`src/rtl/alu_shifter_seq.sv`:
```
// Multi-cycle Z80-style rotate/shift unit: one bit per clock, programmable step count,
// start/busy/done handshake with registered result, carry and S/Z/P flags.
module alu_shifter_seq #(
    parameter int WIDTH = 8,
    parameter int CNT_W = 4
) (
    input  logic             clk,
    input  logic             reset,
    input  logic             start,
    input  logic [2:0]       op543,
    input  logic [WIDTH-1:0] din,
    input  logic             cf_in,
    input  logic [CNT_W-1:0] count,
    output logic             busy,
    output logic             done,
    output logic [WIDTH-1:0] dout,
    output logic             cf_out,
    output logic             sf,
    output logic             zf,
    output logic             pf
);

    typedef enum logic [1:0] {IDLE, SHIFT, DONE} state_t;
    typedef enum logic [2:0] {OP_RLC, OP_RRC, OP_RL, OP_RR, OP_SLA, OP_SRA, OP_SLL, OP_SRL} op_t;

    localparam logic [CNT_W-1:0] WIDTH_CNT = CNT_W'(WIDTH);

    state_t           state, state_nxt;
    op_t              op_r;
    logic [WIDTH-1:0] work_r;
    logic             carry_r;
    logic [CNT_W-1:0] remaining;

    logic [CNT_W-1:0] count_clamped;
    logic [WIDTH-1:0] step_r;
    logic             step_c;
    logic [WIDTH-1:0] fin_r;
    logic             fin_c;
    logic             load_out;

    assign count_clamped = (count > WIDTH_CNT) ? WIDTH_CNT : count;

    // One single-bit step of the latched operation on the working register and carry.
    always_comb begin
        // NOTE: every always_comb output gets a default first so no path can infer a latch.
        step_r = work_r;
        step_c = carry_r;
        case (op_r)
            OP_RLC: begin step_c = work_r[WIDTH-1]; step_r = {work_r[WIDTH-2:0], work_r[WIDTH-1]}; end
            OP_RRC: begin step_c = work_r[0];       step_r = {work_r[0], work_r[WIDTH-1:1]};       end
            OP_RL:  begin step_c = work_r[WIDTH-1]; step_r = {work_r[WIDTH-2:0], carry_r};         end
            OP_RR:  begin step_c = work_r[0];       step_r = {carry_r, work_r[WIDTH-1:1]};         end
            OP_SLA: begin step_c = work_r[WIDTH-1]; step_r = {work_r[WIDTH-2:0], 1'b0};            end
            OP_SRA: begin step_c = work_r[0];       step_r = {work_r[WIDTH-1], work_r[WIDTH-1:1]}; end
            OP_SLL: begin step_c = work_r[WIDTH-1]; step_r = {work_r[WIDTH-2:0], 1'b1};            end
            OP_SRL: begin step_c = work_r[0];       step_r = {1'b0, work_r[WIDTH-1:1]};            end
            default: ;
        endcase
    end

    // State register.
    always_ff @(posedge clk or posedge reset) begin
        // NOTE: sequential state uses non-blocking assignments so every register samples pre-edge values.
        if (reset) state <= IDLE;
        else       state <= state_nxt;
    end

    // Next-state logic.
    always_comb begin
        state_nxt = state;
        case (state)
            IDLE:    if (start) state_nxt = (count_clamped == '0) ? DONE : SHIFT;
            SHIFT:   if (remaining == CNT_W'(1)) state_nxt = DONE;
            DONE:    state_nxt = IDLE;
            default: state_nxt = IDLE;
        endcase
    end

    // Output decode.
    always_comb begin
        busy = (state != IDLE);
        done = (state == DONE);
    end

    // A zero-count start goes straight to DONE, so the result comes from the inputs themselves.
    assign load_out = (state_nxt == DONE) && (state != DONE);
    assign fin_r    = (state == IDLE) ? din   : step_r;
    assign fin_c    = (state == IDLE) ? cf_in : step_c;

    always_ff @(posedge clk or posedge reset) begin
        if (reset) begin
            op_r      <= OP_RLC;
            work_r    <= '0;
            carry_r   <= 1'b0;
            remaining <= '0;
            dout      <= '0;
            cf_out    <= 1'b0;
            sf        <= 1'b0;
            zf        <= 1'b0;
            pf        <= 1'b0;
        end else begin
            if (state == IDLE && start) begin
                op_r      <= op_t'(op543);
                work_r    <= din;
                carry_r   <= cf_in;
                remaining <= count_clamped;
            end else if (state == SHIFT) begin
                work_r    <= step_r;
                carry_r   <= step_c;
                remaining <= remaining - CNT_W'(1);
            end

            // Results and flags only move on entry to DONE; they hold through later SHIFTs.
            if (load_out) begin
                dout   <= fin_r;
                cf_out <= fin_c;
                sf     <= fin_r[WIDTH-1];
                zf     <= (fin_r == '0);
                pf     <= ~^fin_r;
            end
        end
    end

endmodule

```
`config.mk`:
```
export PLATFORM = ihp-sg13g2
export DESIGN_NAME = alu_shifter_seq
export DESIGN_NICKNAME = d
export VERILOG_FILES = /design/src/rtl/alu_shifter_seq.sv
export SDC_FILE = /design/constraint.sdc
export NUM_CORES = 1
export LEC_CHECK = 0
export BUFFER_PORTS_ARGS = -buffer_cell sg13g2_buf_4
export CAP_MARGIN = 25
export CORE_ASPECT_RATIO = 1.75
export CORE_UTILIZATION = 30
export DETAILED_ROUTE_END_ITERATION = 7
export GPL_ROUTABILITY_DRIVEN = 0
export PLACE_DENSITY_LB_ADDON = 0.1
export SLEW_MARGIN = 20
export SYNTH_ARGS = -nofsm -noshare
export SYNTH_HDL_FRONTEND = slang
export SYNTH_SLANG_ARGS = --single-unit
```
`constraint.sdc`:
```
create_clock -name clk -period 2 [get_ports clk]
set_input_delay 0 -clock clk [delete_from_list [all_inputs] [get_ports clk]]
set_output_delay 0 -clock clk [all_outputs]
set_load 0.005 [all_outputs]
```
`ihp-sg13g2_excerpts/config.mk`:
```
# Some lines of ihp-sg13g2/config.mk
# A value set with ?= is a default, which the design's own settings replace.
export DONT_USE_CELLS += \
sg13g2_lgcp_1 \
sg13g2_sighold \
sg13g2_slgcp_1 \
sg13g2_dfrbp_2
export IO_PLACER_V ?= Metal2
export IO_PLACER_H ?= Metal3
export CORE_MARGIN ?= 17.5
export PLACE_DENSITY ?= 0.65
export MIN_ROUTING_LAYER    ?= Metal2
export MAX_ROUTING_LAYER    ?= Metal5
```
`ihp-sg13g2_excerpts/tech.lef`:
```
# Some lines of ihp-sg13g2/lef/sg13g2_tech.lef
LAYER Metal1
  TYPE ROUTING ;
  DIRECTION HORIZONTAL ;
  PITCH 0.42 ;
  WIDTH 0.16 ;
END Metal1
LAYER Metal2
  TYPE ROUTING ;
  DIRECTION VERTICAL ;
  PITCH 0.48 ;
  WIDTH 0.20 ;
END Metal2
LAYER Metal3
  TYPE ROUTING ;
  DIRECTION HORIZONTAL ;
  PITCH 0.42 ;
  WIDTH 0.20 ;
END Metal3
LAYER Metal4
  TYPE ROUTING ;
  DIRECTION VERTICAL ;
  PITCH 0.48 ;
  WIDTH 0.20 ;
END Metal4
LAYER Metal5
  TYPE ROUTING ;
  DIRECTION HORIZONTAL ;
  PITCH 0.42 ;
  WIDTH 0.20 ;
END Metal5
# Some lines of ihp-sg13g2/lef/sg13g2_stdcell.lef
SITE CoreSite
  CLASS CORE ;
  SIZE 0.48 BY 3.78 ;
END CoreSite
```
`ihp-sg13g2_excerpts/setRC.tcl`:
```
# Some lines of ihp-sg13g2/setRC.tcl
# Resistance in kohm and capacitance in pF, per um of wire. Final timing uses extracted values instead.
set_layer_rc -layer Metal2 -resistance 2.53519E-03 -capacitance 1.69121E-04
set_layer_rc -layer Metal3 -resistance 1.54329E-03 -capacitance 1.82832E-04
set_layer_rc -layer Metal4 -resistance 6.31424E-04 -capacitance 1.66454E-04
set_layer_rc -layer Metal5 -resistance 6.84051E-04 -capacitance 8.57431E-05
set_wire_rc -signal -resistance 2.07259E-03 -capacitance 1.73072E-04
set_wire_rc -clock -resistance 2.48603E-03 -capacitance 1.44812E-04
```
`ihp-sg13g2_excerpts/cells.lib`:
```
/* Excerpt of the cell library that the flow read, with its values unchanged. It holds, for a
   selection of cell families, the type with the most instances after synthesis (run 1). Some cells
   of the worst setup path after layout (run 1) are included. Delay tables are given for some arcs
   of that path, cut to the rows and columns near its slews and loads. Of an arc's conditions, only
   those that set its delay on the path are kept. Further tables are examples, with their first few
   index points only. Everything else is left out. */
/* ihp-sg13g2/lib/sg13g2_stdcell_typ_1p20V_25C.lib */
library (sg13g2_stdcell_typ_1p20V_25C) {
  delay_model : table_lookup;
  capacitive_load_unit (1,pf);
  leakage_power_unit : "1pW";
  time_unit : "1ns";
  voltage_unit : "1V";
  nom_temperature : 25;
  nom_voltage : 1.2;
  operating_conditions (sg13g2_stdcell_typ_1p20V_25C) {
    process : 1;
    temperature : 25;
    voltage : 1.2;
  }
  power_lut_template (POWER_7x7ds1) {
    variable_1 : input_transition_time;
    variable_2 : total_output_net_capacitance;
  }
  lu_table_template (TIMING_DELAY_7x7ds1) {
    variable_1 : input_net_transition;
    variable_2 : total_output_net_capacitance;
  }
  power_lut_template (passive_POWER_7x1ds1) {
    variable_1 : input_transition_time;
  }
  cell (sg13g2_buf_1) {
    area : 7.2576;
    pin (X) {
      direction : "output";
      function : "A";
      timing () {
        related_pin : "A";
        timing_sense : positive_unate;
        timing_type : combinational;
        cell_rise (TIMING_DELAY_7x7ds1) {
          index_1 ("0.0966, 0.174, 0.3294");
          index_2 ("0.0234, 0.039, 0.0648");
          values ( \
            "0.149228, 0.192875, 0.26469", \
            "0.170779, 0.214343, 0.286279", \
            "0.202704, 0.246186, 0.317797" \
          );
        }
      }
    }
    pin (A) {
      direction : "input";
      capacitance : 0.00226339;
    }
  }
  cell (sg13g2_dfrbpq_1) {
    area : 48.9888;
    cell_leakage_power : 510.516;
    pin (Q) {
      direction : "output";
      function : "IQ";
      timing () {
        related_pin : "CLK";
        timing_sense : non_unate;
        timing_type : rising_edge;
        cell_rise (TIMING_DELAY_7x7ds1) {
          index_1 ("0.0186, 0.0966, 0.174");
          index_2 ("0.0234, 0.039");
          values ( \
            "0.221556, 0.264872", \
            "0.259702, 0.303134", \
            "0.28525, 0.328671" \
          );
        }
      }
    }
    pin (CLK) {
      direction : "input";
      capacitance : 0.00276968;
      internal_power () {
        rise_power (passive_POWER_7x1ds1) {
          index_1 ("0.0186, 0.0966");
          values ( \
            "0.0110468, 0.0106605" \
          );
        }
      }
    }
    pin (D) {
      direction : "input";
      capacitance : 0.00141962;
    }
    pin (RESET_B) {
      direction : "input";
      capacitance : 0.00508666;
    }
    ff (IQ,IQN) {
      clear : "RESET_B'";
      clocked_on : "CLK";
      next_state : "D";
    }
  }
  cell (sg13g2_inv_1) {
    area : 5.4432;
    cell_leakage_power : 63.0032;
    pin (Y) {
      direction : "output";
      function : "!(A)";
    }
    pin (A) {
      direction : "input";
      capacitance : 0.00286745;
    }
  }
  cell (sg13g2_mux2_2) {
    area : 19.9584;
    pin (X) {
      direction : "output";
      function : "(!S*A0)+(S*A1)";
      timing () {
        related_pin : "A0";
        timing_sense : positive_unate;
        timing_type : combinational;
        cell_fall (TIMING_DELAY_7x7ds1) {
          index_1 ("0.0186, 0.0966, 0.174");
          index_2 ("0.001, 0.0468, 0.078");
          values ( \
            "0.117344, 0.205617, 0.244768", \
            "0.150593, 0.239095, 0.278648", \
            "0.178231, 0.268842, 0.30834" \
          );
        }
      }
    }
    pin (A0) {
      direction : "input";
      capacitance : 0.00277208;
    }
    pin (A1) {
      direction : "input";
      capacitance : 0.00287527;
    }
    pin (S) {
      direction : "input";
      capacitance : 0.00504218;
    }
  }
  cell (sg13g2_o21ai_1) {
    area : 9.072;
    cell_leakage_power : 126.64;
    pin (Y) {
      direction : "output";
      function : "!((A1+A2)*B1)";
      timing () {
        related_pin : "A2";
        timing_sense : negative_unate;
        timing_type : combinational;
        cell_rise (TIMING_DELAY_7x7ds1) {
          index_1 ("0.0186, 0.0966");
          index_2 ("0.001, 0.0234");
          values ( \
            "0.0584838, 0.216364", \
            "0.0878974, 0.251992" \
          );
        }
      }
      internal_power () {
        related_pin : "B1";
        rise_power (POWER_7x7ds1) {
          index_1 ("0.0186, 0.0966");
          index_2 ("0.001, 0.0234, 0.039");
          values ( \
            "0.00172614, 0.00224959, 0.00224182", \
            "0.00156982, 0.00200902, 0.00204874" \
          );
        }
      }
    }
    pin (A1) {
      direction : "input";
      capacitance : 0.00337155;
    }
    pin (A2) {
      direction : "input";
      capacitance : 0.0033406;
    }
    pin (B1) {
      direction : "input";
      capacitance : 0.00320963;
    }
  }
  cell (sg13g2_xnor2_1) {
    area : 14.5152;
    pin (Y) {
      direction : "output";
      function : "!(A^B)";
      timing () {
        related_pin : "A";
        timing_sense : positive_unate;
        timing_type : combinational;
        when : "B";
        cell_fall (TIMING_DELAY_7x7ds1) {
          index_1 ("0.0186, 0.0966");
          index_2 ("0.001, 0.0234, 0.039");
          values ( \
            "0.071193, 0.16795, 0.232227", \
            "0.106734, 0.203694, 0.26812" \
          );
        }
      }
    }
    pin (A) {
      direction : "input";
      capacitance : 0.00562179;
    }
    pin (B) {
      direction : "input";
      capacitance : 0.00508831;
    }
  }
}
```
### Cells and area after synthesis (run 1), for the excerpt's cell types

Cells by type:

| cell | count | area (um^2) |
|---|---|---|
| dfrbpq_1 | 29 | 1420.7 |
| o21ai_1 | 15 | 136.1 |
| inv_1 | 13 | 70.8 |
| mux2_2 | 12 | 239.5 |
| xnor2_1 | 9 | 130.6 |
| buf_1 | 5 | 36.3 |
| types not in the excerpt (20) | 76 | 881.5 |
| total | 159 | 2915.5 |

### Cell delays on the worst setup path of the routed design (run 1)

Extracted parasitics: loads include the wires, and delays are computed at the effective capacitance, not at the whole load.

| launch | value |
|---|---|
| path type | flip-flop to flip-flop |
| launch clock arrival | 0.2190 ns |

Arc by arc:

| cell | pins | edges | wire delay to the input (ns) | input slew (ns) | fanout | output load (pF) | cell delay (ns) |
|---|---|---|---|---|---|---|---|
| dfrbpq_1 | CLK -> Q | rise -> rise | 0.0000 | 0.0354 | 7 | 0.0383 | 0.2709 |
| buf_1 | A -> X | rise -> rise | 0.0002 | 0.1601 | 7 | 0.0326 | 0.1923 |
| mux2_1 | S -> X | rise -> fall | 0.0003 | 0.1392 | 2 | 0.0078 | 0.2036 |
| mux2_2 | A0 -> X | fall -> fall | 0.0001 | 0.0484 | 3 | 0.0143 | 0.1557 |
| xnor2_1 | B -> Y | fall -> fall | 0.0001 | 0.0518 | 1 | 0.0056 | 0.1043 |
| xnor2_1 | B -> Y | fall -> fall | 0.0000 | 0.0537 | 1 | 0.0063 | 0.1082 |
| xnor2_1 | B -> Y | fall -> fall | 0.0001 | 0.0600 | 1 | 0.0064 | 0.1111 |
| xnor2_1 | A -> Y | fall -> fall | 0.0000 | 0.0621 | 1 | 0.0038 | 0.1032 |
| o21ai_1 | A2 -> Y | fall -> rise | 0.0000 | 0.0478 | 1 | 0.0020 | 0.0767 |

| at the end point | value |
|---|---|
| data arrival time | 1.5459 ns |
| required time | 2.0899 ns |
| slack | 0.5440 ns |

==> results_dict.tcl, run 1 <==
set metrics [dict create \
    status "completed" \
    cap_violations 0 \
    end_kind "flop" \
    synth_cell_types 26 \
    setup_viol_count_final 0 \
    synthCells 159 \
    grt_pass1_vias 1379 \
    hold_class "primary input to flop" \
    critPathArrivalTime_ps 1550 \
    antenna_cells 0 \
    clk_latency_ps 230 \
    synth_common_cells "29 x dfrbpq_1, 15 x o21ai_1, 13 x inv_1" \
    fin_cells 225 \
    crit_family "XOR/XNOR gates" \
    die_h_um 165 \
    die_area_mm2 0.0181 \
    p_leak_nw 381 \
    nWellTaps 0 \
    ys_ff_latch 29 \
    period_needed_ps 1460 \
    fin_setup_tns_ps 0 \
    vias_per_cell 5.88 \
    max_freq_mhz 687 \
    tritoncts "done" \
    synth_flop_cell "dfrbpq_1" \
    yosys_warnings 1 \
    yosysTopAreaCell "dfrbpq_1" \
    root_buffer "buf_4" \
    slew_viol_final 0 \
    io_pins 33 \
    synth.top_cell.area_share_pct 48.7 \
    clock_path_buffers 2 \
    finalHoldViolations 0 \
    crit_type "flop to flop" \
    fin_nets 243 \
    fp.dieW_um 110 \
    drc 0 \
    ctsHtreeMaxLevel 3 \
    syn_to_final_growth_pct 30.0 \
    critPathMostFrequentCell "xnor2_1" \
    grt_start_max_net_pins 9 \
    ys_top_cells_by_area "dfrbpq_1 49%, mux2_2 8.2%, mux2_1 6.8%" \
    track_usage_pct 4.96 \
    ir_drop_mv 7.67 \
    drt-initial-drc-count 100 \
    coreArea_mm2 0.00950 \
    worstPathMaxFanout 7 \
    grt_pass1_wl_um 9190 \
    dp.cells 196 \
    finalPower_w 0.00296 \
    clock_skew_ps 8.88 \
    vias 1323 \
    rsz0062_at_grt "no" \
    routed_wl_um 5990 \
    antenna_found_initial 0 \
    cts_resized 0 \
    dpl.hpwl_um 4760 \
    p_per_area_mw_per_mm2 780 \
    rows 34 \
    portBuffers 32 \
    crit_chain "buf_1, mux2_1, mux2_2, xnor2_1, xnor2_1, xnor2_1, xnor2_1, o21ai_1" \
    grt-ovfl-total 0 \
    start_kind "flop" \
    first_pass_iters 4 \
    cts.sinks 29 \
    clkTransAtPathRegs_ps 40 \
    multi_input_area_mm2 0.00131 \
    syn-cell-area_mm2 0.00292 \
    cts_made_buffers 9 \
    yosys.cell_count.top_type "dfrbpq_1" \
    layout-drive-gt1-share_pct 25.3 \
    register_area_mm2 0.00142 \
    yosysSeqAreaShare_pct 48.7 \
    fillCellCount 608 \
    timing.final.crit_share_pct 72.8 \
    worstPathRequired_ps 2090 \
    wl_per_cell_um 26.6 \
    critPathBufInv 1 \
    drv_fanout 0 \
    initial_core_util_pct 30.7 \
    max_stage_delay_ps 270 \
    relSlewSlack_pct 89.6 \
    tightestPinTransition_ps 261 \
    slowest_stage "dfrbpq_1" \
    syn_area_per_cell_um2 18.3 \
    syn_nets 178 \
    detail-route-antenna-nets 0 \
]
-- where the power goes --
| part | switching, W | internal (W) | total [W] |
|---|---|---|---|
| combinational | 0.000581 | 0.000723 | 0.00130 |
| clock | 0.000147 | 0.000169 | 0.000315 |
| sequential | 0.000158 | 0.00118 | 0.00134 |
-- worst reg2reg max path: cells and delay by family (launching register included) --
family	cells	stage delay, ps
AOI/OAI and AO/OA	1	80
xor gates and xnor gates	4	420
buffers and inverters	1	190
DFF	1	270
muxes	2	360
-- logic make-up (layout without fill, tap and decap cells) --
kind of cell,Yosys count,count (layout),share of synthesized area [%]
simple gates,46,46,14.0
flops,29,29,48.7
buf+inv,21,87,6.22
xor+xnor,10,10,4.98
compound gates,30,30,11.0
mux,23,23,15.1
-- repair_timing --
action / CTS / global route
hold buffers: 17 / 0
endpoints found under the hold margin: 17 / 0
setup buffers: 0 / 0
-- cell usage in the layout (no fill, tap or decap) --
cell type      synthesis  routed
a21o_1                 1       1
a21oi_1                1       1
a21oi_2                2       2
a221oi_1               4       4
a22oi_1                7       7
and2_1                 2       2
buf_1                  5      12
buf_2                  0       1
buf_4                  2      41
dfrbpq_1              29      29
dlygate4sd3_1          0      17
inv_1                 13      16
mux2_1                11      11
mux2_2                12      12
nand2_1               10      10
nand2b_1               6       6
nand3_1                1       1
nand3b_1               5       5
nor2_1                 9       9
nor2_2                 1       1
nor2b_1                6       6
nor3_1                 2       2
nor4_1                 3       3
o21ai_1               15      15
or2_1                  1       1
xnor2_1                9       9
xor2_1                 1       1
-- flip-flops by register name, summed over array words and instances, names as in the netlist --
| name | flops |
|---|---|
| cf_out | 1 |
| work_r | 8 |
| pf | 1 |
| carry_r | 1 |
| op_r | 3 |
| zf | 1 |
| dout | 8 |
| remaining | 4 |
| state | 2 |
-- stage by stage --
step                hold slack, ps  setup WS (ps)  area (um^2)  utilization, %
floorplan                     95.6            738         2920               -
global placement               174            583         3370            35.4
detailed placement             178            561         3370            35.4
CTS                           21.5            543         3790            39.9
global route                  8.69            448         3790            39.9
finish                        43.4            544         3790            39.9
-- layer usage --
metal	vias to the layer above	GRT usage, %	routed length (um)
Metal5	-	0	0
Metal4	0	0	35
Metal3	6	6.40	2280
Metal2	614	14.8	3680
Metal1	703	-	-
-- cell type report --
| type | count | share of cell area [%] |
|---|---|---|
| multi-input cells | 109 | 34.7 |
| clock inverters | 3 | 0.431 |
| repair buffers | 62 | 22.1 |
| flip-flops and latches | 29 | 37.5 |
| inverters | 13 | 1.87 |
| clock buffers | 9 | 3.45 |
-- path summary, 6_finish.rpt --
path                                startpoint               endpoint  slack (ps)  cells after the start
setup reg to reg           op_r[0]$_DFFE_PP0P_         pf$_DFFE_PP0P_         540                      8
hold / removal                          din[7]  work_r[7]$_DFFE_PP0P_          40                      3
max in group asynchronous                reset         zf$_DFFE_PP0P_        1040                      5
min in group asynchronous                reset     state[1]$_DFF_PP0_         380                      3
setup / recovery           op_r[0]$_DFFE_PP0P_         pf$_DFFE_PP0P_         540                      8
hold reg to reg                 zf$_DFFE_PP0P_         zf$_DFFE_PP0P_         290                      2
Power figures use the tool's default switching activity.
==> inputs of run 2 (changes only) <==
clock period = 1.5 ns   (was 2 ns; I/O delays follow)
==> run 2 against run 1 <==
Sequential power grew 33%. Via count grew 0.23%. Power grew 35%. Non-clock buffer count grew 6. Core utilization grew 0.63 points. Highest routed layer unchanged. Combinational power grew 39%. Clock power grew 34%. Final area grew 1.6%. Register-to-register slack lost 380 ps.
==> results_dict.tcl, run 2 (same netlist as run 1, synthesis figures left out) <==
set metrics [dict create \
    intPower_w 0.00281 \
    die_h_um 165 \
    layout_common_cells "41 x buf_4, 29 x dfrbpq_1, 17 x dlygate4sd3_1, 17 x buf_1, 16 x inv_1" \
    drv_fanout 0 \
    dpl.hpwl_um 4990 \
    status "completed" \
    wl_per_cell_um 26.8 \
    p_leak_nw 377 \
    hold_ws_ps 25.2 \
    grt_start_max_net_pins 9 \
    critPathMostFrequentCell "xnor2_1" \
    timing.final.crit_share_pct 89.3 \
    track_usage_pct 5.25 \
    syn_to_final_growth_pct 32.0 \
    first_pass_iters 5 \
    dp_slack_ps 179 \
    slowest_stage "dfrbpq_1" \
    antenna_cells 0 \
    drt-initial-drc-count 75 \
    ctsHtreeMaxLevel 3 \
    initial_core_util_pct 30.7 \
    period_needed_ps 1340 \
    hold_class "primary input to flop" \
    worstPathRequired_ps 1590 \
    setup_viol_count_final 0 \
    rows 34 \
    routed_wl_um 6200 \
    rsz0062_at_grt "no" \
    crit_chain "buf_1, mux2_2, nor2_1, a21oi_2, xor2_1, xnor2_1, xnor2_1, o21ai_1" \
    critPathBufInv 1 \
    nWellTaps 0 \
    placed_area_mm2 0.00343 \
    crit_family "XOR/XNOR gates" \
    final_common_cell "buf_4" \
    vias_per_cell 5.74 \
    root_buffer "buf_4" \
    worstPathMaxFanout 7 \
    grt-ovfl-total 0 \
    vias 1326 \
    grt_pass1_vias 1427 \
    clock_path_buffers 2 \
    p_per_area_mw_per_mm2 1040 \
    detail-route-antenna-nets 0 \
    tritoncts "done" \
    largestRegisters "dout: 8 flops, work_r: 8 flops, remaining: 4 flops" \
    io_pins 33 \
    critPathArrivalTime_ps 1430 \
    finalHoldViolations 0 \
    fin_cells 231 \
    ir_drop_mv 6.93 \
    dp.cells 202 \
    fin_setup_tns_ps 0 \
    coreArea_mm2 0.00950 \
    tightestPinTransition_ps 252 \
    start_kind "flop" \
    slew_viol_final 0 \
    layout-drive-gt1-share_pct 25.1 \
    fp.dieW_um 110 \
    clkPwrFrac_pct 10.5 \
    ctsHoldBuffers 16 \
    clock_skew_ps 5.76 \
    pwr-share-comb_pct 45.1 \
    p_sw_w 0.00120 \
    relSlewSlack_pct 90.0 \
    antenna_found_initial 0 \
    cap_violations 0 \
    cts_made_buffers 9 \
    grt_pass1_wl_um 9730 \
    end_kind "flop" \
    crit_type "flop to flop" \
    postLayoutCellArea_mm2 0.00385 \
    max_stage_delay_ps 270 \
    die_area_mm2 0.0181 \
    portBuffers 32 \
    drc 0 \
    clk_latency_ps 230 \
    cts.sinks 29 \
    clkTransAtPathRegs_ps 40 \
    cts_setup_buffers 0 \
    netSwitchingFraction_pct 29.9 \
    fin_nets 249 \
    cts_resized 0 \
    worst_slack_ps 161 \
    max_freq_mhz 747 \
    p_seq_share_pct 44.4 \
]
## run 2: stage by stage
step                      total power, W  util [%]
after detailed placement         0.00357      36.1
after floorplan                  0.00304         -
after global routing             0.00427      40.5
after global placement           0.00355      36.1
final                            0.00400      40.5
after CTS                        0.00403      40.4
## run 2: worst register-to-register path: cells and delay by family (launching register included)
kind                   cells  stage delay (ps)
AND/OR/NAND/NOR            1               80
multiplexers               1              210
flip-flops                 1              270
buffers and inverters      1              190
AO/OA/AOI/OAI              2              130
XOR/XNOR                   3              320
## run 2: path summary, 6_finish.rpt
check	slack, ps	from	cells after the start	endpoint
setup reg to reg	160	op_r[0]$_DFFE_PP0P_	8	pf$_DFFE_PP0P_
hold reg to reg	290	zf$_DFFE_PP0P_	2	zf$_DFFE_PP0P_
max in group asynchronous	530	reset	5	op_r[0]$_DFFE_PP0P_
setup / recovery	160	op_r[0]$_DFFE_PP0P_	8	pf$_DFFE_PP0P_
min in group asynchronous	400	reset	3	op_r[1]$_DFFE_PP0P_
hold / removal	30	start	3	carry_r$_DFFE_PP0P_
## run 2: area by class of cell
cell class / count / area (um^2)
Timing Repair Buffer: 68 / 898
Sequential cell: 29 / 1420
Clock buffer: 9 / 131
Inverter: 13 / 70.8
Clock inverter: 3 / 16.3
Fill cell: 605 / 5650
Multi-Input combinational cell: 109 / 1310
## run 2: per-layer routing
metal	wire, um	part of all wire [%]	up-vias	GRT usage (%)
Metal3	2270	37	18	6.56
Metal5	0	0	-	0
Metal2	3850	62	590	16.0
Metal1	-	-	718	-
Metal4	81	1.3	0	0
## run 2: power by group through the flow
stage	sequential [W]	clock, W	combinational, W
2_1_floorplan	0.00173	0	0.00131
3_3_place_gp	0.00178	0	0.00177
3_5_place_dp	0.00179	0	0.00178
4_1_cts	0.00178	0.000434	0.00182
5_1_grt	0.00181	0.000473	0.00199
6_report	0.00178	0.000422	0.00181
==> inputs of run 3 (changes only) <==
REMOVE_ABC_BUFFERS = 1   (was unset)
==> run 3 against run 2 <==
Register-to-register slack improved by 20 ps. Critical path depth decreased by 1. Wire length decreased by 5.3%. Count of clock-buffer cells in the layout unchanged. First-iteration DRC count increased by 15%. Final area decreased by 2.0%. Clock skew decreased by 1.5 ps. Global-route usage decreased by 0.25 points. Flip-flop and latch count unchanged. Core utilization decreased by 0.82 points.
==> results_dict.tcl, run 3 (same netlist as run 1, synthesis figures left out) <==
set metrics [dict create \
    status "completed" \
    coreArea_mm2 0.00950 \
    wl_per_cell_um 26.0 \
    drv_fanout 0 \
    clock_path_buffers 2 \
    die_area_mm2 0.0181 \
    relSlewSlack_pct 91.0 \
    ctsHtreeMaxLevel 3 \
    regToRegSetupSlack_ps 180 \
    cts_setup_buffers 0 \
    vias 1291 \
    grt_start_max_net_pins 9 \
    tritoncts "done" \
    r2r-start "op_r[0]$_DFFE_PP0P_" \
    rsz0062_at_grt "no" \
    dpl.hpwl_um 4800 \
    tightestPinTransition_ps 226 \
    reg2reg_depth 7 \
    antenna_cells 0 \
    placed_area_mm2 0.00340 \
    routed_wl_um 5870 \
    ctsHoldBuffers 14 \
    postLayoutCellArea_mm2 0.00377 \
    fillCellCount 597 \
    hp-start "din[6]" \
    timing.final.crit_share_pct 88.2 \
    multi_input_area_mm2 0.00131 \
    clkTransAtPathRegs_ps 40 \
    post-route-util_pct 39.7 \
    start_kind "flop" \
    finalHoldViolations 0 \
    clock_skew_ps 4.23 \
    dp.cells 200 \
    hold_class "primary input to flop" \
    vias_per_cell 5.71 \
    drc 0 \
    final_common_cell "buf_4" \
    nWellTaps 0 \
    end_kind "flop" \
    io_pins 33 \
    initial_core_util_pct 30.7 \
    fin_setup_tns_ps 0 \
    syn_to_final_growth_pct 29.4 \
    worstPathMaxFanout 8 \
    worstPathRequired_ps 1590 \
    antenna_found_initial 0 \
    clk_latency_ps 220 \
    p_leak_nw 383 \
    fp.dieW_um 110 \
    crit_type "flop to flop" \
    cts_resized 0 \
    register_area_mm2 0.00142 \
    fin_cells 226 \
    layout-drive-gt1-share_pct 25.7 \
    largestRegisters "dout: 8 flops, work_r: 8 flops, remaining: 4 flops" \
    layout_common_cells "41 x buf_4, 29 x dfrbpq_1, 16 x inv_1, 15 x o21ai_1, 15 x buf_1" \
    grt_pass1_wl_um 9340 \
    portBuffers 32 \
    drt-initial-drc-count 86 \
    r2r-end "pf$_DFFE_PP0P_" \
    min_to "work_r[6]$_DFFE_PP0P_" \
    critPathArrivalTime_ps 1410 \
    period_needed_ps 1320 \
    cts.sinks 29 \
    fin_nets 244 \
    first_pass_iters 4 \
    track_usage_pct 5.01 \
    setup_viol_count_final 0 \
    slew_viol_final 0 \
    max_freq_mhz 756 \
    ir_drop_mv 16.8 \
    cap_violations 0 \
    grt_pass1_vias 1400 \
    root_buffer "buf_4" \
    cts_made_buffers 9 \
    grt-ovfl-total 0 \
    min_path_cells 3 \
    finalPower_w 0.00393 \
    detail-route-antenna-nets 0 \
    p_per_area_mw_per_mm2 1040 \
    die_h_um 165 \
    rows 34 \
]
## run 3: cell count changes in the layout (fill, tap and decap cells not counted), sizes merged
cell and delta:
dlygate4sd3 -3, buf -2
## run 3: where the power goes
part	internal, W	switching, W	total [W]
clock network	0.000225	0.000186	0.000411
logic	0.000975	0.000755	0.00173
registers	0.00157	0.000221	0.00179
total	0.00277	0.00116	0.00393
## run 3: final cells by class
class                      instances  share of cell area, %
timing repair buffer              63                   21.7
clock buffer                       9                   3.46
multi-input combinational        109                   34.8
inverter                          13                   1.88
sequential                        29                   37.7
clock inverter                     3                  0.433
## run 3: per-layer routing
layer   global-route usage (%)  routed length, um  vias to the layer above
Metal1                       -                  -                      705
Metal2                    14.8               3670                      576
Metal3                    6.52               2140                       10
Metal4                       0                 60                        0
Metal5                       0                  0                        -
## run 3: worst max-delay path, stage by stage (launching register included)
cell	delay (ps)
dfrbpq_1	290
mux2_2	230
mux2_2	160
xnor2_1	110
xnor2_1	120
xnor2_1	110
xnor2_1	100
o21ai_1	80
## run 3: worst max path at each step
stage                     depth (start not counted)                 from             end
final                                             7  op_r[0]$_DFFE_PP0P_  pf$_DFFE_PP0P_
after global routing                              7  op_r[0]$_DFFE_PP0P_  pf$_DFFE_PP0P_
after CTS                                         7  op_r[0]$_DFFE_PP0P_  pf$_DFFE_PP0P_
after detailed placement                          7  op_r[0]$_DFFE_PP0P_  pf$_DFFE_PP0P_
after global placement                            7  op_r[0]$_DFFE_PP0P_  pf$_DFFE_PP0P_
after floorplan                                   6   state[0]$_DFF_PP0_  zf$_DFFE_PP0P_
## run 3: metrics by stage
step / hold WS (ps) / setup slack [ps]
detailed placement: 176 / 186
floorplan: 95.6 / -200
finish: 10.5 / 178
CTS: 1.79 / 168
global route: 8.54 / 102
global placement: 174 / 203
